This run uses the ASAP7 PDK with modified .lib files. The gates' delay, capacitance and power values were changed, so the results differ from those of the original ASAP7. The other PDK files (.lef, .gds, wire RC) are unchanged.

$ cat config.mk
export PLATFORM = asap7
export DESIGN_NAME = mem_bus_arbiter
export DESIGN_NICKNAME = d
export VERILOG_FILES = /design/src/rtl/mem_bus_arbiter.sv
export SDC_FILE = /design/constraint.sdc
export NUM_CORES = 1
export LEC_CHECK = 0
export ABC_CLOCK_PERIOD_IN_PS = 190
export BC_NLDM_LIB_FILES = /design/modified/asap7sc7p5t_AO_RVT_FF_nldm_211120.lib /design/modified/asap7sc7p5t_INVBUF_RVT_FF_nldm_220122.lib /design/modified/asap7sc7p5t_OA_RVT_FF_nldm_211120.lib /design/modified/asap7sc7p5t_SIMPLE_RVT_FF_nldm_211120.lib /design/modified/asap7sc7p5t_SEQ_RVT_FF_nldm_220123.lib
export BUFFER_PORTS_ARGS = -buffer_cell BUFx2_ASAP7_75t_R
export CAP_MARGIN = 20
export CORE_AREA = 1 1 7.8 8
export CORNER = BC
export CTS_BUF_LIST = BUFx2_ASAP7_75t_R BUFx4_ASAP7_75t_R BUFx8_ASAP7_75t_R
export DETAILED_ROUTE_END_ITERATION = 8
export DIE_AREA = 0 0 8.8 9
export PLACE_DENSITY = 0.92
export SLEW_MARGIN = 10
export SYNTH_ARGS = -nofsm -noshare
export SYNTH_HDL_FRONTEND = slang
export SYNTH_SLANG_ARGS = --single-unit
$ cat constraint.sdc
# times in ps, capacitances in fF
create_clock -name clk -period 190 [get_ports clk]
set_input_delay 9.5 -clock clk [delete_from_list [all_inputs] [get_ports clk]]
set_output_delay 9.5 -clock clk [all_outputs]
set_load 1 [all_outputs]
$ cat src/rtl/mem_bus_arbiter.sv
// Two-master arbiter in front of one single-port synchronous memory.
// Fair alternation on ties, bounded bus locking and registered read-valid per master.
module mem_bus_arbiter #(
    parameter int ADDR_W   = 24,
    parameter int DATA_W   = 12,
    parameter int LOCK_MAX = 16
) (
    input  logic              clk,
    input  logic              rst,
    input  logic              m0_req,
    input  logic              m1_req,
    input  logic              m0_lock,
    input  logic              m1_lock,
    input  logic [ADDR_W-1:0] m0_addr,
    input  logic [ADDR_W-1:0] m1_addr,
    input  logic [DATA_W-1:0] m0_wdata,
    input  logic [DATA_W-1:0] m1_wdata,
    input  logic              m0_we,
    input  logic              m1_we,
    output logic              m0_gnt,
    output logic              m1_gnt,
    output logic              m0_rvalid,
    output logic              m1_rvalid,
    output logic [DATA_W-1:0] rdata,
    output logic [ADDR_W-1:0] mem_addr,
    output logic [DATA_W-1:0] mem_wdata,
    output logic              mem_we,
    input  logic [DATA_W-1:0] mem_rdata
);

    typedef enum logic [1:0] {IDLE, OWN0, OWN1} state_t;

    localparam logic [7:0] LOCK_LIMIT = 8'(LOCK_MAX);

    state_t     state_q, state_d;
    logic       last_owner_q, last_owner_d;
    logic [7:0] lock_cnt_q, lock_cnt_d;
    logic       m0_rvalid_q, m1_rvalid_q;

    logic xfer0, xfer1;
    logic own_req, own_lock, oth_req;
    logic lock_hit;

    always_ff @(posedge clk or posedge rst) begin
        if (rst) begin
            state_q      <= IDLE;
            last_owner_q <= 1'b1;
            lock_cnt_q   <= '0;
            m0_rvalid_q  <= 1'b0;
            m1_rvalid_q  <= 1'b0;
        end else begin
            state_q      <= state_d;
            last_owner_q <= last_owner_d;
            lock_cnt_q   <= lock_cnt_d;
            m0_rvalid_q  <= xfer0 & ~m0_we;
            m1_rvalid_q  <= xfer1 & ~m1_we;
        end
    end

    always_comb begin
        xfer0    = (state_q == OWN0) & m0_req;
        xfer1    = (state_q == OWN1) & m1_req;
        lock_hit = (lock_cnt_q >= LOCK_LIMIT);
        own_req  = 1'b0;
        own_lock = 1'b0;
        oth_req  = 1'b0;
        case (state_q)
            OWN0: begin
                own_req  = m0_req;
                own_lock = m0_lock;
                oth_req  = m1_req;
            end
            OWN1: begin
                own_req  = m1_req;
                own_lock = m1_lock;
                oth_req  = m0_req;
            end
            default: ;
        endcase

        // Tie-break must see this cycle's transfer so continuous ties alternate.
        last_owner_d = last_owner_q;
        if (xfer0) begin
            last_owner_d = 1'b0;
        end else if (xfer1) begin
            last_owner_d = 1'b1;
        end

        state_d    = IDLE;
        lock_cnt_d = '0;
        if (state_q != IDLE && own_req && own_lock && (!lock_hit || !oth_req)) begin
            state_d    = state_q;
            lock_cnt_d = oth_req ? lock_cnt_q + 8'd1 : lock_cnt_q;
        end else begin
            // An expired lock falls through here: the owner just transferred, so a tie goes to the other.
            case ({m1_req, m0_req})
                2'b11:   state_d = last_owner_d ? OWN0 : OWN1;
                2'b01:   state_d = OWN0;
                2'b10:   state_d = OWN1;
                default: state_d = IDLE;
            endcase
        end
    end

    always_comb begin
        mem_addr  = '0;
        mem_wdata = '0;
        mem_we    = 1'b0;
        case (state_q)
            OWN0: begin
                mem_addr  = m0_addr;
                mem_wdata = m0_wdata;
                mem_we    = m0_req & m0_we;
            end
            OWN1: begin
                mem_addr  = m1_addr;
                mem_wdata = m1_wdata;
                mem_we    = m1_req & m1_we;
            end
            default: ;
        endcase
    end

    assign m0_gnt    = (state_q == OWN0);
    assign m1_gnt    = (state_q == OWN1);
    assign m0_rvalid = m0_rvalid_q;
    assign m1_rvalid = m1_rvalid_q;
    assign rdata     = mem_rdata;

endmodule

$ cat asap7_excerpts/config.mk
# Some lines of asap7/config.mk
# The design's config.mk overrides what is set with ?=.
export DONT_USE_CELLS          = *x1p*_ASAP7* *xp*_ASAP7*
export DONT_USE_CELLS          += SDF* ICG*
export IO_PLACER_H             ?= M4
export IO_PLACER_V             ?= M5
export PLACE_DENSITY ?= 0.60
export MIN_ROUTING_LAYER       ?= M2
export MIN_CLK_ROUTING_LAYER   ?= M4
export MAX_ROUTING_LAYER       ?= M7
$ cat asap7_excerpts/tech.lef
# Some lines of asap7/lef/asap7_tech_1x_201209.lef
LAYER M2
  TYPE ROUTING ;
  DIRECTION HORIZONTAL ;
  WIDTH 0.018 ;
  PITCH 0.045 0.036 ;
END M2
LAYER M3
  TYPE ROUTING ;
  DIRECTION VERTICAL ;
  PITCH 0.036 ;
  WIDTH 0.018 ;
END M3
LAYER M4
  TYPE ROUTING ;
  DIRECTION HORIZONTAL ;
  PITCH 0.048 ;
  WIDTH 0.024 ;
END M4
LAYER M5
  TYPE ROUTING ;
  DIRECTION VERTICAL ;
  PITCH 0.048 ;
  WIDTH 0.024 ;
END M5
LAYER M6
  TYPE ROUTING ;
  DIRECTION HORIZONTAL ;
  PITCH 0.064 ;
  WIDTH 0.032 ;
END M6
LAYER M7
  TYPE ROUTING ;
  DIRECTION VERTICAL ;
  PITCH 0.064 ;
  WIDTH 0.032 ;
  TYPE ROUTING ;
  DIRECTION VERTICAL ;
END M7
# Some lines of asap7/lef/asap7sc7p5t_28_R_1x_220121a.lef
SITE asap7sc7p5t
  CLASS CORE ;
  SIZE 0.054 BY 0.270 ;
END asap7sc7p5t
$ cat asap7_excerpts/setRC.tcl
# Some lines of asap7/setRC.tcl
# Resistance in kohm and capacitance in fF, per um of wire. Final timing uses extracted values instead.
set_layer_rc -layer M2 -resistance 4.62311E-02 -capacitance 1.84542E-01
set_layer_rc -layer M3 -resistance 3.63251E-02 -capacitance 1.53955E-01
set_layer_rc -layer M4 -resistance 2.03083E-02 -capacitance 1.89434E-01
set_layer_rc -layer M5 -resistance 1.93005E-02 -capacitance 1.71593E-01
set_layer_rc -layer M6 -resistance 1.18619E-02 -capacitance 1.76146E-01
set_layer_rc -layer M7 -resistance 1.25311E-02 -capacitance 1.47030E-01
set_wire_rc -signal -resistance 3.23151E-02 -capacitance 1.73323E-01
set_wire_rc -clock -resistance 5.13971E-02 -capacitance 1.44549E-01
$ cat asap7_excerpts/modified/cells.lib
/* modified .lib: these are not the original PDK's values */
/* An excerpt, not the whole library; the values are the modified ones that the flow read. Cells:
   for some kinds of gate, the type with the most total area after synthesis of the first run. It
   also covers part of the worst setup path after layout of the first run. Some of that path's arcs
   have their delay table, with only the index points near the path's slews and loads. Of an arc's
   conditions, only those that set its delay on the path are kept. The other tables are samples, cut
   to their first index points. All files have the units and conditions of the first. Everything
   else is left out. */
/* /design/modified/asap7sc7p5t_AO_RVT_FF_nldm_211120.lib (modified) */
library (asap7sc7p5t_AO_RVT_FF_nldm_211120) {
  delay_model : table_lookup;
  capacitive_load_unit (1,ff);
  leakage_power_unit : "1pW";
  time_unit : "1ps";
  voltage_unit : "1V";
  input_threshold_pct_fall : 50;
  input_threshold_pct_rise : 50;
  nom_voltage : 0.77;
  output_threshold_pct_fall : 50;
  output_threshold_pct_rise : 50;
  slew_lower_threshold_pct_fall : 10;
  slew_lower_threshold_pct_rise : 10;
  slew_upper_threshold_pct_fall : 90;
  slew_upper_threshold_pct_rise : 90;
  lu_table_template (delay_template_7x7_x1) {
    variable_1 : input_net_transition;
    variable_2 : total_output_net_capacitance;
  }
  power_lut_template (power_template_7x7_x1) {
    variable_1 : input_transition_time;
    variable_2 : total_output_net_capacitance;
  }
  cell (AO22x1_ASAP7_75t_R) {
    area : 0.13122;
    leakage_power () {
      value : 27.3135;
    }
    pin (Y) {
      direction : output;
      function : "(A1 * A2) + (B1 * B2)";
      max_capacitance : 46.08;
      timing () {
        related_pin : "A2";
        timing_sense : positive_unate;
        timing_type : combinational;
        when : "(A1 * !B1 * !B2)";
        cell_rise (delay_template_7x7_x1) {
          index_1 ("40, 80");
          index_2 ("0.72, 1.44, 2.88");
          values ( \
            "14.4544, 15.8916, 18.4184", \
            "17.6945, 19.1777, 21.6585" \
          );
        }
      }
      internal_power () {
        related_pin : "B2";
        when : "(!A1 * !A2 * B1)";
        rise_power (power_template_7x7_x1) {
          index_1 ("5, 10");
          index_2 ("0.72, 1.44");
          values ( \
            "0.098187, 0.102202", \
            "0.0948555, 0.0986362" \
          );
        }
      }
    }
    pin (A1) {
      direction : input;
      capacitance : 0.444179;
      rise_capacitance : 0.444179;
      fall_capacitance : 0.443929;
    }
    pin (A2) {
      direction : input;
      capacitance : 0.48267;
      rise_capacitance : 0.476744;
      fall_capacitance : 0.48267;
    }
    pin (B1) {
      direction : input;
      capacitance : 0.47025;
      rise_capacitance : 0.47025;
      fall_capacitance : 0.464695;
    }
    pin (B2) {
      direction : input;
      capacitance : 0.498758;
      rise_capacitance : 0.498758;
      fall_capacitance : 0.498141;
    }
  }
}
/* /design/modified/asap7sc7p5t_INVBUF_RVT_FF_nldm_220122.lib (modified) */
library (asap7sc7p5t_INVBUF_RVT_FF_nldm_211120) {
  lu_table_template (delay_template_7x7_x1) {
    variable_1 : input_net_transition;
    variable_2 : total_output_net_capacitance;
  }
  power_lut_template (power_template_7x7_x1) {
    variable_1 : input_transition_time;
    variable_2 : total_output_net_capacitance;
  }
  cell (BUFx2_ASAP7_75t_R) {
    area : 0.0729;
    leakage_power () {
      value : 44.3591;
    }
    pin (Y) {
      direction : output;
      function : "A";
      max_capacitance : 92.16;
      timing () {
        related_pin : "A";
        timing_sense : positive_unate;
        timing_type : combinational;
        cell_rise (delay_template_7x7_x1) {
          index_1 ("5, 10, 20");
          index_2 ("1.44, 2.88");
          values ( \
            "8.72644, 10.2991", \
            "9.775, 11.3437", \
            "11.6332, 13.1921" \
          );
        }
      }
      internal_power () {
        related_pin : "A";
        rise_power (power_template_7x7_x1) {
          index_1 ("5, 10");
          index_2 ("1.44, 2.88, 5.76");
          values ( \
            "0.216295, 0.226165, 0.236642", \
            "0.20982, 0.218415, 0.228389" \
          );
        }
      }
    }
    pin (A) {
      direction : input;
      capacitance : 0.467404;
      rise_capacitance : 0.467404;
      fall_capacitance : 0.467132;
    }
  }
  cell (INVx1_ASAP7_75t_R) {
    area : 0.04374;
    leakage_power () {
      value : 14.3511;
    }
    pin (Y) {
      direction : output;
      function : "!A";
      max_capacitance : 46.08;
      timing () {
        related_pin : "A";
        timing_sense : negative_unate;
        timing_type : combinational;
        cell_rise (delay_template_7x7_x1) {
          index_1 ("10, 20, 40");
          index_2 ("2.88, 5.76, 11.52");
          values ( \
            "9.56703, 15.3427, 26.8048", \
            "12.2165, 17.9952, 29.4209", \
            "16.2949, 23.2625, 34.8693" \
          );
        }
      }
    }
    pin (A) {
      direction : input;
      capacitance : 0.806785;
      rise_capacitance : 0.80674;
      fall_capacitance : 0.806785;
    }
  }
}
/* /design/modified/asap7sc7p5t_OA_RVT_FF_nldm_211120.lib (modified) */
library (asap7sc7p5t_OA_RVT_FF_nldm_211120) {
  lu_table_template (delay_template_7x7_x1) {
    variable_1 : input_net_transition;
    variable_2 : total_output_net_capacitance;
  }
  cell (OA21x2_ASAP7_75t_R) {
    area : 0.10206;
    leakage_power () {
      value : 81.6912;
    }
    pin (Y) {
      direction : output;
      function : "(A1 * B) + (A2 * B)";
      max_capacitance : 92.16;
      timing () {
        related_pin : "A1";
        timing_sense : positive_unate;
        timing_type : combinational;
        cell_rise (delay_template_7x7_x1) {
          index_1 ("5, 10");
          index_2 ("1.44, 2.88, 5.76");
          values ( \
            "12.6241, 14.6666, 18.1654", \
            "13.8037, 15.8467, 19.3427" \
          );
        }
      }
    }
    pin (A1) {
      direction : input;
      capacitance : 0.667826;
      rise_capacitance : 0.65893;
      fall_capacitance : 0.667826;
    }
    pin (A2) {
      direction : input;
      capacitance : 0.700369;
      rise_capacitance : 0.700369;
      fall_capacitance : 0.700295;
    }
    pin (B) {
      direction : input;
      capacitance : 0.687227;
      rise_capacitance : 0.687227;
      fall_capacitance : 0.679592;
    }
  }
}
/* /design/modified/asap7sc7p5t_SIMPLE_RVT_FF_nldm_211120.lib (modified) */
library (asap7sc7p5t_SIMPLE_RVT_FF_nldm_250407) {
  lu_table_template (delay_template_7x7) {
    variable_1 : input_net_transition;
    variable_2 : total_output_net_capacitance;
  }
  cell (AND2x2_ASAP7_75t_R) {
    area : 0.08748;
    pin (Y) {
      direction : output;
      function : "(A * B)";
      max_capacitance : 92.16;
      timing () {
        related_pin : "B";
        timing_sense : positive_unate;
        timing_type : combinational;
        cell_rise (delay_template_7x7) {
          index_1 ("20, 40, 80");
          index_2 ("23.04, 46.08, 92.16");
          values ( \
            "29.2628, 47.5445, 84.0216", \
            "31.5311, 49.8016, 86.2866", \
            "34.3451, 52.672, 89.1558" \
          );
        }
      }
    }
    pin (A) {
      direction : input;
      capacitance : 0.497664;
      rise_capacitance : 0.497664;
      fall_capacitance : 0.487728;
    }
    pin (B) {
      direction : input;
      capacitance : 0.50777;
      rise_capacitance : 0.507002;
      fall_capacitance : 0.50777;
    }
  }
  cell (AND3x1_ASAP7_75t_R) {
    area : 0.08748;
    cell_leakage_power : 26.4377;
    leakage_power () {
      value : 26.4377;
    }
    pin (Y) {
      direction : output;
      function : "(A * B * C)";
      max_capacitance : 46.08;
    }
    pin (A) {
      direction : input;
      capacitance : 0.574923;
      rise_capacitance : 0.574131;
      fall_capacitance : 0.574923;
    }
    pin (B) {
      direction : input;
      capacitance : 0.538953;
      rise_capacitance : 0.538953;
      fall_capacitance : 0.529123;
    }
    pin (C) {
      direction : input;
      capacitance : 0.567967;
      rise_capacitance : 0.567967;
      fall_capacitance : 0.557461;
    }
  }
  cell (NOR2x2_ASAP7_75t_R) {
    area : 0.1458;
    cell_leakage_power : 49.5441;
    leakage_power () {
      value : 49.5441;
    }
    pin (Y) {
      direction : output;
      function : "(!A * !B)";
      max_capacitance : 92.16;
      timing () {
        related_pin : "A";
        timing_sense : negative_unate;
        timing_type : combinational;
        cell_rise (delay_template_7x7) {
          index_1 ("5, 10, 20");
          index_2 ("1.44, 2.88");
          values ( \
            "6.41992, 8.23243", \
            "7.54961, 9.42519", \
            "9.00837, 11.2519" \
          );
        }
      }
    }
    pin (A) {
      direction : input;
      capacitance : 2.19264;
      rise_capacitance : 2.12033;
      fall_capacitance : 2.19264;
    }
    pin (B) {
      direction : input;
      capacitance : 2.31564;
      rise_capacitance : 2.31564;
      fall_capacitance : 2.31125;
    }
  }
  cell (OR4x2_ASAP7_75t_R) {
    area : 0.11664;
    cell_leakage_power : 56.5135;
    leakage_power () {
      value : 56.5135;
    }
    pin (Y) {
      direction : output;
      function : "(A) + (B) + (C) + (D)";
      max_capacitance : 92.16;
      timing () {
        related_pin : "A";
        timing_sense : positive_unate;
        timing_type : combinational;
        cell_rise (delay_template_7x7) {
          index_1 ("5, 10");
          index_2 ("1.44, 2.88");
          values ( \
            "10.0053, 11.9251", \
            "11.3476, 13.2668" \
          );
        }
      }
    }
    pin (A) {
      direction : input;
      capacitance : 0.604397;
      rise_capacitance : 0.604397;
      fall_capacitance : 0.603341;
    }
    pin (B) {
      direction : input;
      capacitance : 0.564852;
      rise_capacitance : 0.554091;
      fall_capacitance : 0.564852;
    }
    pin (C) {
      direction : input;
      capacitance : 0.562748;
      rise_capacitance : 0.551528;
      fall_capacitance : 0.562748;
    }
    pin (D) {
      direction : input;
      capacitance : 0.579338;
      rise_capacitance : 0.566732;
      fall_capacitance : 0.579338;
    }
  }
  cell (TIEHIx1_ASAP7_75t_R) {
    area : 0.04374;
    cell_leakage_power : 0.432423;
    leakage_power () {
      value : 0.432423;
    }
    pin (H) {
      direction : output;
      function : "1";
    }
  }
  cell (XOR2x2_ASAP7_75t_R) {
    area : 0.16038;
    cell_leakage_power : 97.7864;
    leakage_power () {
      value : 97.7864;
    }
    pin (Y) {
      direction : output;
      function : "(A * !B) + (!A * B)";
      max_capacitance : 92.16;
      timing () {
        related_pin : "A";
        timing_sense : non_unate;
        timing_type : combinational;
        cell_rise (delay_template_7x7) {
          index_1 ("5, 10, 20");
          index_2 ("1.44, 2.88, 5.76");
          values ( \
            "11.9702, 13.3098, 15.5903", \
            "12.7305, 14.0723, 16.3524", \
            "14.0529, 15.3958, 17.6773" \
          );
        }
      }
    }
    pin (A) {
      direction : input;
      capacitance : 1.03566;
      rise_capacitance : 0.955468;
      fall_capacitance : 1.03566;
    }
    pin (B) {
      direction : input;
      capacitance : 1.12501;
      rise_capacitance : 1.12501;
      fall_capacitance : 1.11821;
    }
  }
}
/* /design/modified/asap7sc7p5t_SEQ_RVT_FF_nldm_220123.lib (modified) */
library (asap7sc7p5t_SEQ_RVT_FF_nldm_220123) {
  lu_table_template (delay_template_7x7) {
    variable_1 : input_net_transition;
    variable_2 : total_output_net_capacitance;
  }
  power_lut_template (passive_power_template_7x1) {
    variable_1 : input_transition_time;
  }
  cell (DFFASRHQNx1_ASAP7_75t_R) {
    area : 0.37908;
    leakage_power () {
      value : 112.496;
    }
    pin (QN) {
      direction : output;
      function : "IQN";
      max_capacitance : 46.08;
      timing () {
        related_pin : "CLK";
        timing_sense : non_unate;
        timing_type : rising_edge;
        cell_fall (delay_template_7x7) {
          index_1 ("10, 20");
          index_2 ("1.44, 2.88, 5.76");
          values ( \
            "31.0636, 35.7379, 42.8644", \
            "33.1327, 37.8133, 44.9402" \
          );
        }
      }
    }
    pin (CLK) {
      direction : input;
      capacitance : 0.583656;
      rise_capacitance : 0.583656;
      fall_capacitance : 0.583431;
      internal_power () {
        when : "(!D * !RESETN * !SETN * !QN)";
        rise_power (passive_power_template_7x1) {
          index_1 ("5, 10");
          values ( \
            "0.17394, 0.171423" \
          );
        }
      }
    }
    pin (D) {
      direction : input;
      capacitance : 0.723178;
      rise_capacitance : 0.723178;
      fall_capacitance : 0.719793;
    }
    pin (RESETN) {
      direction : input;
      capacitance : 0.931374;
      rise_capacitance : 0.931374;
      fall_capacitance : 0.928351;
    }
    pin (SETN) {
      direction : input;
      capacitance : 1.35077;
      rise_capacitance : 1.34805;
      fall_capacitance : 1.35077;
    }
    ff (IQN,IQNN) {
      clear : "!SETN";
      clocked_on : "CLK";
      next_state : "!D";
      preset : "!RESETN";
    }
  }
}
The following results are with the modified .lib, not the original.
# Word-level counts from Yosys, hierarchy flattened
# Index checks and enable logic that the tools add are counted.
[op_classes]
addsub = 1
n_mul = 0
div_mod_pow = 0
n_lt_le_gt_ge = 1
eq_ne = 6
shift = 0
mux = 12
bitwise = 8
reduce_logical = 7
[op_table]
columns = ["operator", "n"]
rows = [
  ["$pmux W24 S2", 1],
  ["$pmux W12 S2", 1],
  ["$mux W8", 2],
  ["$add A8 B1 Y8 const B", 1],
  ["$ge A8 B5 Y1 const B", 1],
  ["$pmux W1 S2", 4],
  ["$and A1 B1 Y1", 6],
  ["$eq A2 B2 Y1 const B", 3],
  ["$pmux W2 S3", 1],
  ["$eq A2 B1 Y1 const B", 2],
  ["$logic_and A1 B1 Y1", 3],
  ["$logic_not A1 Y1", 2],
  ["$mux W1", 2],
  ["$mux W2", 1],
  ["$ne A2 B2 Y1 const B", 1],
  ["$not A1 Y1", 2],
  ["$reduce_bool A2 Y1", 1],
  ["$logic_or A1 B1 Y1", 1],
]
[word_totals]
ff_bits = 13
latch_bits = 0
ramBits = 0
mem_bits_ro = 0
inputBits = 92
output_inout_bits = 53
elab_cells = 40
mem_count = 0

# Longest topological paths before layout
# Gate-level depths: netlist of the first run.
[logic_depth]
ltp_word = 6
ltp_mapped = 7
ltp_nobuf = 5

# Worst setup path after synthesis of the first run
# OpenSTA, ideal clock, no wires.
[synth_timing]
kind = "register to register"
from = "register state_q[0]"
to = "register lock_cnt_q[7]"
setup_time_ps = 10.9
arrival_time_ps = 125.8
required_ps = 179.1
slack_ps = 53.3
stages_incl_launch_ff = 6
n_path_buf = 0
period_less_slack_ps = 136.7
cell_sequence = "DFFASRHQNx1 -> INVx2 -> AND5x1 -> OR4x2 -> OR5x1 -> AOI21x1"
[synth_via]
elab_chain_len = 6
elab_cells_between_ends = 13
cone_classes = "eq/ne (3); mux (4); reduce/logical (6)"
[synth_rtl]
columns = ["item", "line_no", "text"]
rows = [
  ["start, declared", "35", "state_t state_q, state_d;"],
  ["start signal, assigned", "52", "state_q <= state_d;"],
  ["$eq A2 B2 Y1 / $eq A2 B1 Y1 (equally long branches)", "67", "case (state_q)"],
  ["$pmux W1 S2", "67", ""],
  ["$logic_and A1 B1 Y1 / $logic_not A1 Y1 (equally long branches)", "91", "if (state_q != IDLE && own_req && own_lock && (!lock_hit || !oth_req)) begin"],
  ["$logic_and A1 B1 Y1 / $logic_or A1 B1 Y1 (equally long branches)", "91", ""],
  ["$logic_and A1 B1 Y1", "91", ""],
  ["$ne A2 B2 Y1 (no line) / $mux W8 (equally long branches)", "n/a", ""],
  ["end signal, assigned", "54", "lock_cnt_q <= lock_cnt_d;"],
  ["end, declared", "37", "logic [7:0] lock_cnt_q, lock_cnt_d;"],
]
# Parallel ways exist; a longest one is shown, timed or not.
# A chain may end at the register's enable or synchronous reset.

# Final worst setup path of the first run
[layout_timing]
from = "register state_q[1]"
to = "output mem_wdata[9]"
[layout_via]
elab_chain_len = 2
elab_cells_between_ends = 3
cone_classes = "eq/ne (2); mux (1)"
[layout_rtl]
columns = ["item", "line_no", "text"]
rows = [
  ["$eq A2 B2 Y1 / $eq A2 B1 Y1 (equally long branches)", "109", "case (state_q)"],
  ["$pmux W12 S2 (*)", "109", ""],
  ["end, declared", "26", "output logic [DATA_W-1:0] mem_wdata,"],
]
# Mark *: on every way between the ends. The rest lies on a longest branch, timed or not.

# Use of the excerpt's cells after synthesis of the first run
[synth_cell_usage]
columns = ["lib_cell", "n", "total_area_um2"]
rows = [
  ["DFFASRHQNx1", 13, 4.928],
  ["AO22x1", 36, 4.724],
  ["BUFx2", 20, 1.458],
  ["AND3x1", 6, 0.525],
  ["OA21x2", 5, 0.510],
  ["INVx1", 9, 0.394],
  ["AND2x2", 3, 0.262],
  ["OR4x2", 2, 0.233],
  ["XOR2x2", 1, 0.160],
  ["NOR2x2", 1, 0.146],
  ["TIEHIx1", 1, 0.044],
  ["types not in the excerpt (14)", 30, 3.222],
  ["total", 127, 16.607],
]

# Cell delays on the worst setup path of the routed design of the first run
# Loads are pin plus wire capacitance. Wire resistance can move a delay away from a plain table lookup.
[layout_launch]
kind = "register to output"
launch_clk_at_ps = 20.8
[layout_path_arcs]
columns = ["lib_cell", "pins", "edges", "wire_delay_in_ps", "in_slew_ps", "fanout", "output_load_fF", "arc_delay_ps"]
rows = [
  ["DFFASRHQNx1", "CLK->QN", "rise->fall", 0.0, 13.7, 5, 3.59, 37.9],
  ["INVx1", "A->Y", "fall->rise", 0.7, 23.6, 7, 4.50, 16.2],
  ["AND2x2", "B->Y", "rise->rise", 0.2, 24.3, 38, 23.15, 24.5],
  ["AO22x1", "A2->Y", "rise->rise", 10.7, 57.7, 1, 0.72, 15.9],
  ["BUFx2", "A->Y", "rise->rise", 0.1, 5.9, 1, 1.36, 8.8],
]
[layout_path_end]
arrival_time_ps = 135.9
required_ps = 180.5
slack_ps = 44.6

The following results are with the modified .lib, not the original.
==> impl_results.md, run 1 <==
* Proportion of layout cells with a drive suffix above 1 at 0.598
* Crit. path cell count at 4
* Final hold violations at 0
* RSZ-0062 raised after global routing: false
* CTS sink cnt at 13
* Final setup TNS at 0 ps
* Drt drc at 0
* Mapped Area at 16.6 um^2
* Worst path top cell family by delay: flip-flops
* Setup crit end kind: primary output
* DP HPWL at 472 um
* Proportion of synthesized chip area in sequential cells at 0.297
* Max-cap check violation count at 0
* Number of global-route vias before repair at 1711
* Yosys warns at 1
* Post-synth cell types at 25
* Post-Syn Instances at 127
* Final Util at 0.573
* Crit-path cells: INVx1 -> AND2x2 -> AO22x1 -> BUFx2
* Routability cong. at 0.551
* Root Buffer: BUFx2
* Initial Util at 0.364
* Cells on worst reg2reg path at 5
* Die Ht at 9 um
* Req. time, crit path at 181 ps
* Routed via count at 1863
* CORE AREA at 45.6 um^2
* FFs w/ async S/R, synth at 1.00
* Die area at 79.2 um^2
* Post-synth top area share at 0.297
* Chip width at 8.80 um
* CTS tree: done
* Pwr/cell area at 21600 mW/mm^2
* Remaining Overflow, GRT at 0
* Htree depth at 1
* Final Critical Period at 145 ps
* Dominant cells by area after synthesis: DFFASRHQNx1 (30%), AO22x1 (28%), BUFx2 (8.8%), AOI21x1 (3.5%), AND3x1 (3.2%)
* Clock skew at 1.50 ps
* Final WL at 559 um
* Num CTS Buffers at 3
* Final setup fails at 0
* Synthesized area per cell at 0.131 um^2
* Largest net degree at the start of global routing at 39
* Dominant synthesized flop cell: DFFASRHQNx1
* Relative slew slack at 0.778
* Hold_buf cts at 4
* Buf/Inv on CP at 2
* Max stage delay cell, worst path: DFFASRHQNx1
* Fmax at 6880 MHz
* # IOs at 145
* Hold slack at 3.99 ps
* Global-route wire length before repair at 822 um
* Tcrit/Tclk final at 0.765
* Row count at 25
* # diodes at 0
* Clk slew on worst S/H paths at 14 ps
* Final net count at 337
* Max VDD drop at 4.37 mV
* First drt pass iteration count at 3
* Final ANT Viol Nets at 0
* Setup Buffers After CTS at 0
* HP Class: input pin to asynchronous set/reset pin
* Fin. max-slew vios at 0
* Fillcell total at 253
* Clock Latency Late Sink at 21 ps
* Leakage at 6.29 nW
* Outcome: finished clean
* GRT Overall Usage at 0.0819
* Critical Path Start Type: flip-flop
* Crit path DAT at 136 ps
* Synth area leader: DFFASRHQNx1
* Crit path max fanout at 38
* DR iter-0 viols at 40
* Worst Tran Pin Value at 70.9 ps
* CP max stage delay at 38 ps
* CP Class: flip-flop to primary output
* Routed vias/inst at 6.34
* Avg WL per Cell at 1.90 um
* Post-CTS Resized at 0
* IO Port Bufs at 120
* Max clock buf depth at 2
* Synth Register Bits at 13
* Area growth from synthesis to layout at 57.3%
-- kinds of logic (layout without fill, tap and decap cells) --
kind of cell    Yosys count  count (layout)  share of synthesized area
xor+xnor                  1               1                    0.00966
flops                    13              13                      0.297
buf+inv                  33             138                      0.134
compound gates           54              54                      0.399
other cells               1              13                    0.00263
simple gates             25              25                      0.157
-- power breakdown --
group / leakage [nW] / internal, W / total [W] / switching (W)
clock network: 0.0809 / 0.0000220 / 0.0000613 / 0.0000392
logic: 5.41 / 0.000219 / 0.000434 / 0.000215
registers: 0.803 / 0.0000489 / 0.0000688 / 0.0000199
-- cell type report --
cell class / count / area [um^2] / share of cell area
clock inverters: 1 / 0.0583 / 0.00223
flip-flops and latches: 13 / 4.93 / 0.189
multi-input cells: 80 / 9.40 / 0.360
well taps: 50 / 1.46 / 0.0558
inverters: 10 / 0.452 / 0.0173
clock buffers: 3 / 0.219 / 0.00837
tie cells: 13 / 0.569 / 0.0218
repair buffers: 124 / 9.04 / 0.346
-- registers in the layout, summed over array words and instances (netlist names) --
| name | flops |
|---|---|
| m0_rvalid | 1 |
| lock_cnt_q | 8 |
| state_q | 2 |
| last_owner_q | 1 |
| m1_rvalid | 1 |
-- per-stage QoR --
stage,total power [W],cells,worst slack (ps),cell area (um^2)
floorplan,0.000343,139,53.3,17.1
global placement,0.000494,286,49.8,25.6
detailed placement,0.000502,286,48.0,25.6
CTS,0.000567,294,47.0,26.1
global route,0.000592,294,43.5,26.1
finish,0.000564,294,44.6,26.1
-- path summary, 6_finish.rpt --
path,from,to,slack [ps]
max in group asynchronous,rst,last_owner_q,159
worst max register to register,state_q[1],lock_cnt_q[7],46
min in group clk,m1_we,m1_rvalid,4
worst min-delay path,rst,lock_cnt_q[6],4
worst min register to register,lock_cnt_q[7],lock_cnt_q[7],28
worst max-delay path,state_q[1],mem_wdata[9],45
-- routing by layer --
layer,up-vias,routed length [um],GRT usage
M7,-,0,0
M5,4,58,0.0427
M1,689,-,-
M2,918,181,0.170
M6,0,0,0.00167
M4,66,99,0.0427
M3,186,219,0.148
-- synth_stat cells, drive strengths merged (3+ instances only) --
master / instances
AND2: 3
AND3: 6
AND4: 4
AO21: 4
AO22: 36
AOI21: 5
BUF: 23
DFFASRHQN: 13
INV: 10
OA21: 5
OAI21: 3
OR2: 3
-- placed cells by master (no fill, tap or decap) --
cell and instances:
OR4x2 2, OR2x2 2, AOI21x1 5, OR5x1 2, AND4x1 4, OR3x4 1, XOR2x2 1, AND2x2 3
INVx2 2, AO21x1 4, AND3x1 6, NOR2x2 1, NOR2x1 1, OA211x2 1, OA21x2 5, BUFx2 127
AND5x1 2, INVx1 9, TIEHIx1 13, DFFASRHQNx1 13, OAI21x1 3, OR2x6 1, AO22x1 36
(Power assumes the default switching activity.)
==> run 2: changes to the inputs <==
==> config.mk (replaced) <==
export PLATFORM = asap7
export DESIGN_NAME = mem_bus_arbiter
export DESIGN_NICKNAME = d
export VERILOG_FILES = /design/src/rtl/mem_bus_arbiter.sv
export SDC_FILE = /design/constraint.sdc
export NUM_CORES = 1
export LEC_CHECK = 0
export ABC_CLOCK_PERIOD_IN_PS = 127
export BC_NLDM_LIB_FILES = /design/modified/asap7sc7p5t_AO_RVT_FF_nldm_211120.lib /design/modified/asap7sc7p5t_INVBUF_RVT_FF_nldm_220122.lib /design/modified/asap7sc7p5t_OA_RVT_FF_nldm_211120.lib /design/modified/asap7sc7p5t_SIMPLE_RVT_FF_nldm_211120.lib /design/modified/asap7sc7p5t_SEQ_RVT_FF_nldm_220123.lib
export BUFFER_PORTS_ARGS = -buffer_cell BUFx2_ASAP7_75t_R
export CAP_MARGIN = 20
export CORE_AREA = 1 1 8.1 8.3
export CORNER = BC
export CTS_BUF_LIST = BUFx2_ASAP7_75t_R BUFx4_ASAP7_75t_R BUFx8_ASAP7_75t_R
export DETAILED_ROUTE_END_ITERATION = 8
export DIE_AREA = 0 0 9.1 9.3
export PLACE_DENSITY = 0.89
export SLEW_MARGIN = 10
export SYNTH_ARGS = -nofsm -noshare
export SYNTH_HDL_FRONTEND = slang
export SYNTH_SLANG_ARGS = --single-unit
==> constraint.sdc (replaced) <==
# times in ps, capacitances in fF
create_clock -name clk -period 127 [get_ports clk]
set_input_delay 6.35 -clock clk [delete_from_list [all_inputs] [get_ports clk]]
set_output_delay 6.35 -clock clk [all_outputs]
set_load 1 [all_outputs]
The following results are with the modified .lib, not the original.
==> run 2 against run 1 <==
  * Sequential share of layout area fell by 1.2 points
  * Wire length rose by 3.4%
  * Sequential power rose by 29%
  * Via count rose by 1.2%
  * Cell area rose by 6.8%
  * Register-to-register slack got worse by 45 ps
  * Cell count rose by 5.8%
  * Setup slack got worse by 44 ps
  * Largest cell class is now non-clock buffers
==> impl_results.md, run 2 (synthesized netlist as in run 1, its figures left out) <==
* Largest registers: lock_cnt_q: 8 flops, state_q: 2 flops
* Proportion of layout cells with a drive suffix above 1 at 0.622
* IO Port Bufs at 120
* Worst Tran Pin Value at 39.6 ps
* Worst path top cell family by delay: simple AND/OR/NAND/NOR gates
* Commonest non-fill, non-tap cell in the layout: BUFx2
* Crit path max fanout at 4
* Reg-to-Reg End: lock_cnt_q[5]
* Routed via count at 1885
* DR WL M4 at 134 um
* Die area at 84.6 um^2
* Htree depth at 1
* Setup crit end kind: flip-flop
* # IOs at 145
* Clk slew on worst S/H paths at 13 ps
* Max stage delay cell, worst path: DFFASRHQNx1
* M2 wire length at 180 um
* Crit. path cell count at 5
* Leakage at 7.18 nW
* CTS tree: done
* Die Ht at 9.30 um
* Crit path DAT at 137 ps
* Fin. max-slew vios at 0
* CORE AREA at 49.7 um^2
* Top reg by flops: lock_cnt_q
* Hold slack at 1.68 ps
* Most frequent cells in the layout: BUFx2 (129), AO22x1 (36), DFFASRHQNx1 (13), TIEHIx1 (13), BUFx3 (10)
* Tcrit/Tclk final at 0.995
* Number of global-route vias before repair at 1730
* Routability cong. at 0.563
* Outcome: finished clean
* HP Class: input pin to flip-flop
* Final hold violations at 0
* Reg2reg start: state_q[1]
* Largest net degree at the start of global routing at 39
* Max clock buf depth at 2
* Relative slew slack at 0.876
* CTS sink cnt at 13
* DR WL M3 at 217 um
* Final setup fails at 0
* Buf/Inv on CP at 1
* Max-cap check violation count at 0
* Fmax at 7910 MHz
* GRT Overall Usage at 0.0787
* Final ANT Viol Nets at 0
* Hold Path Stages at 4
* Num CTS Buffers at 3
* Drt drc at 0
* Final WL at 578 um
* RSZ-0062 raised after global routing: true
* Avg WL per Cell at 1.86 um
* CP max stage delay at 33 ps
* Crit-path cells: BUFx3 -> AND5x1 -> OR4x2 -> OR3x4 -> AOI21x1
* Setup crit start: state_q[1]
* Max reg flops at 8
* Setup crit end: lock_cnt_q[5]
* R2R Setup Slk at 0.6 ps
* Clock skew at 1.43 ps
* Row count at 26
* Setup ws final at 0.595 ps
* Clock Latency Late Sink at 21 ps
* Req. time, crit path at 137 ps
* Remaining Overflow, GRT at 0
* Critical Path Start Type: flip-flop
* Cells on worst reg2reg path at 5
* Final Critical Period at 126 ps
* Initial Util at 0.334
* Global-route wire length before repair at 837 um
* Chip width at 9.10 um
* DP Worst Slack at 0.942 ps
* CP Class: flip-flop to flip-flop
* Max VDD drop at 6.90 mV
* DR iter-0 viols at 22
* Area growth from synthesis to layout at 68.0%
* First drt pass iteration count at 4
* Root Buffer: BUFx2
* Routed vias/inst at 6.06
* Final net count at 352
* # diodes at 0
* Pwr/cell area at 34600 mW/mm^2
* Fillcell total at 272
* DP HPWL at 478 um
==> run 2: where the power goes <==
group | switching (W) | leakage, nW | internal (W)
Combinational | 0.000359 | 6.27 | 0.000415
Clock | 0.0000539 | 0.105 | 0.0000487
Sequential | 0.0000157 | 0.803 | 0.0000732
Total | 0.000429 | 7.18 | 0.000537
==> run 2: area by class of cell <==
cell class | count | area [um^2] | share of cell area
repair buffers | 139 | 10.6 | 0.380
multi-input cells | 80 | 9.52 | 0.341
flip-flops and latches | 13 | 4.93 | 0.177
well taps | 52 | 1.52 | 0.0544
tie cells | 13 | 0.569 | 0.0204
inverters | 10 | 0.452 | 0.0162
clock buffers | 4 | 0.321 | 0.0115
==> run 2: what timing repair did <==
action                                 CTS  global route
endpoints found under the hold margin    8             0
hold buffers                             6             0
pin swaps                                1             1
setup endpoints to repair               38            38
setup buffers                            2             0
gates cloned                             2             0
resized for setup                        7             0
==> run 2: layer usage <==
layer / vias to the layer above / global-route usage
M1: 719 / -
M2: 933 / 0.171
M3: 170 / 0.134
M4: 59 / 0.0443
M5: 4 / 0.0405
M6: 0 / 0.00164
M7: - / 0
==> run 2: how the worst min path moves through the flow <==
stage,slack (ps),from,to
3_5_place_dp,13,mem_rdata[10],rdata[10]
4_1_cts,2,m0_req,m0_rvalid
2_1_floorplan,4,m1_req,m1_rvalid
3_3_place_gp,13,mem_rdata[10],rdata[10]
6_report,2,m1_we,m1_rvalid
5_1_grt,1,m0_req,m0_rvalid
==> run 2: worst min-delay path: cells and delay by family <==
kind | cells | cell delay [ps]
simple gates | 1 | 6
buf+inv | 3 | 19
==> run 2: through the flow <==
stage / setup TNS (ps) / utilization / cells / instance area [um^2] / power [W]
2_1_floorplan: -22.3 / - / 139 / 17.2 / 0.000515
3_3_place_gp: 0 / 0.535 / 298 / 26.6 / 0.000799
3_5_place_dp: 0 / 0.535 / 298 / 26.6 / 0.000803
4_1_cts: -0.0798 / 0.563 / 312 / 28.0 / 0.000979
5_1_grt: -0.270 / 0.562 / 311 / 27.9 / 0.00101
6_report: 0 / 0.562 / 311 / 27.9 / 0.000965
==> run 3: changes to the inputs <==
==> config.mk (replaced) <==
export PLATFORM = asap7
export DESIGN_NAME = mem_bus_arbiter
export DESIGN_NICKNAME = d
export VERILOG_FILES = /design/src/rtl/mem_bus_arbiter.sv
export SDC_FILE = /design/constraint.sdc
export NUM_CORES = 1
export LEC_CHECK = 0
export ABC_CLOCK_PERIOD_IN_PS = 160
export BC_NLDM_LIB_FILES = /design/modified/asap7sc7p5t_AO_RVT_FF_nldm_211120.lib /design/modified/asap7sc7p5t_INVBUF_RVT_FF_nldm_220122.lib /design/modified/asap7sc7p5t_OA_RVT_FF_nldm_211120.lib /design/modified/asap7sc7p5t_SIMPLE_RVT_FF_nldm_211120.lib /design/modified/asap7sc7p5t_SEQ_RVT_FF_nldm_220123.lib
export BUFFER_PORTS_ARGS = -buffer_cell BUFx2_ASAP7_75t_R
export CAP_MARGIN = 20
export CORE_AREA = 1 1 7.6 7.8
export CORNER = BC
export CTS_BUF_LIST = BUFx2_ASAP7_75t_R BUFx4_ASAP7_75t_R BUFx8_ASAP7_75t_R
export DETAILED_ROUTE_END_ITERATION = 8
export DIE_AREA = 0 0 8.6 8.8
export PLACE_DENSITY = 0.95
export SLEW_MARGIN = 10
export SYNTH_ARGS = -nofsm -noshare
export SYNTH_HDL_FRONTEND = slang
export SYNTH_SLANG_ARGS = --single-unit
==> constraint.sdc (replaced) <==
# times in ps, capacitances in fF
create_clock -name clk -period 160 [get_ports clk]
set_input_delay 8 -clock clk [delete_from_list [all_inputs] [get_ports clk]]
set_output_delay 8 -clock clk [all_outputs]
set_load 1 [all_outputs]
The following results are with the modified .lib, not the original.
==> run 3 against run 2 <==
  * Clock skew is 0.051 ps lower
  * Cell area is 5.8% lower
  * Non-clock buffer count is 13 lower
  * Sequential cell count stayed put
  * Global-route usage is 0.98 points higher
  * Largest power group unchanged
==> impl_results.md, run 3 (synthesized netlist as in run 1, its figures left out) <==
* Routed via count at 1844
* Relative slew slack at 0.778
* Pwr/cell area at 26100 mW/mm^2
* Clock Latency Late Sink at 21 ps
* Crit-path cells: INVx1 -> AND5x1 -> OR4x2 -> OR5x1 -> AOI21x1
* Critical Path Start Type: flip-flop
* Htree depth at 1
* Routability cong. at 0.576
* Final setup fails at 0
* Remaining Overflow, GRT at 0
* Clock skew at 1.38 ps
* Proportion of layout cells with a drive suffix above 1 at 0.602
* Drt drc at 0
* Final WL at 557 um
* Final instance area at 26.3 um^2
* Fillcell total at 231
* Chip width at 8.60 um
* Crit path DAT at 154 ps
* DR iter-0 viols at 11
* IO Port Bufs at 120
* Non-Filler Instances at 294
* Num CTS Buffers at 3
* Placed insts at 286
* Root Buffer: BUFx2
* Setup Buffers After CTS at 0
* First drt pass iteration count at 3
* RSZ-0062 raised after global routing: false
* Max clock buf depth at 2
* Die Ht at 8.80 um
* HP Class: input pin to flip-flop
* Req. time, crit path at 170 ps
* Top reg by flops: lock_cnt_q
* DR WL M3 at 218 um
* Tcrit/Tclk final at 0.897
* Hold_buf cts at 4
* Final hold violations at 0
* Largest net degree at the start of global routing at 39
* Global-route wire length before repair at 864 um
* Avg WL per Cell at 1.89 um
* Fmax at 6970 MHz
* CP Class: flip-flop to flip-flop
* Final Util at 0.621
* # diodes at 0
* # IOs at 145
* Area growth from synthesis to layout at 58.3%
* Crit path max fanout at 7
* Max reg flops at 8
* Number of global-route vias before repair at 1674
* Routed vias/inst at 6.27
* CP max stage delay at 37 ps
* Dpl cell area at 25.7 um^2
* GRT Overall Usage at 0.0885
* Die area at 75.7 um^2
* Setup crit end kind: flip-flop
* Max stage delay cell, worst path: DFFASRHQNx1
* Fin. max-slew vios at 0
* CTS tree: done
* Row count at 24
* Final ANT Viol Nets at 0
* Final Critical Period at 143 ps
* Worst Tran Pin Value at 71.0 ps
* Post-CTS Resized at 0
* Outcome: finished clean
* Tot Pwr at 0.000687 W
* Leakage at 6.41 nW
* Max VDD drop at 5.88 mV
* Most frequent cells in the layout: BUFx2 (127), AO22x1 (36), DFFASRHQNx1 (13), TIEHIx1 (13), INVx1 (9)
* CTS sink cnt at 13
* Max-cap check violation count at 0
* Initial Util at 0.392
* Commonest non-fill, non-tap cell in the layout: BUFx2
* Final net count at 339
* DP HPWL at 464 um
* CORE AREA at 42.3 um^2
* Clk slew on worst S/H paths at 13 ps
* Final setup TNS at 0 ps
* Largest registers: lock_cnt_q: 8 flops, state_q: 2 flops
* M2 wire length at 200 um
* DR WL M4 at 84 um
==> run 3: cell count changes in the layout (fill, tap and decap cells not counted) <==
cell / change
BUFx6f: -1
BUFx4f: -1
BUFx2: -2
BUFx3: -8
AND2x2: +2
BUFx12f: -1
AND2x4: -2
==> run 3: stage by stage <==
step	hold WS (ps)	worst slack (ps)
after floorplan	5.95	23.3
after global placement	16.0	21.8
after detailed placement	16.0	20.0
after CTS	2.90	17.8
after global routing	3.07	13.5
final	2.68	16.5
==> run 3: area by class of cell <==
class                           instances  area, um^2  share of cell area
Clock buffer                            4       0.321              0.0122
Inverter                               10       0.452              0.0172
Multi-Input combinational cell         80        9.40               0.358
Sequential cell                        13        4.93               0.187
Tap cell                               48        1.40              0.0532
Tie cell                               13       0.569              0.0216
Timing Repair Buffer                  126        9.21               0.351
==> run 3: power by group <==
group | total [W] | internal (W) | switching [W] | leakage [nW]
combinational | 0.000533 | 0.000268 | 0.000265 | 5.50
clock | 0.0000815 | 0.0000386 | 0.0000429 | 0.105
sequential | 0.0000726 | 0.0000581 | 0.0000145 | 0.803
total | 0.000687 | 0.000365 | 0.000323 | 6.41
==> run 3: worst paths after layout <==
check | cells after the start | slack [ps] | to | start
hold reg to reg | 1 | 28 | lock_cnt_q[7] | lock_cnt_q[7]
setup / recovery | 5 | 17 | lock_cnt_q[7] | state_q[1]
hold / removal | 4 | 3 | m1_rvalid | m1_we
min in group asynchronous | 2 | 3 | lock_cnt_q[4] | rst
setup reg to reg | 5 | 17 | lock_cnt_q[7] | state_q[1]
max in group asynchronous | 2 | 129 | last_owner_q | rst
==> run 3: per-layer routing <==
layer / vias to the layer above / part of all wire / track usage
M1: 693 / - / -
M2: 908 / 0.36 / 0.192
M3: 166 / 0.39 / 0.150
M4: 69 / 0.15 / 0.0488
M5: 8 / 0.093 / 0.0443
M6: 0 / 0.0018 / 0.00345
M7: - / 0 / 0
==> run 3: critical path, delay by kind of cell, from the launching register on <==
family	cells	cell delay, ps
DFF	1	37
AOI/OAI and AO/OA	1	6
and+or+nand+nor	3	76
buffers and inverters	1	14
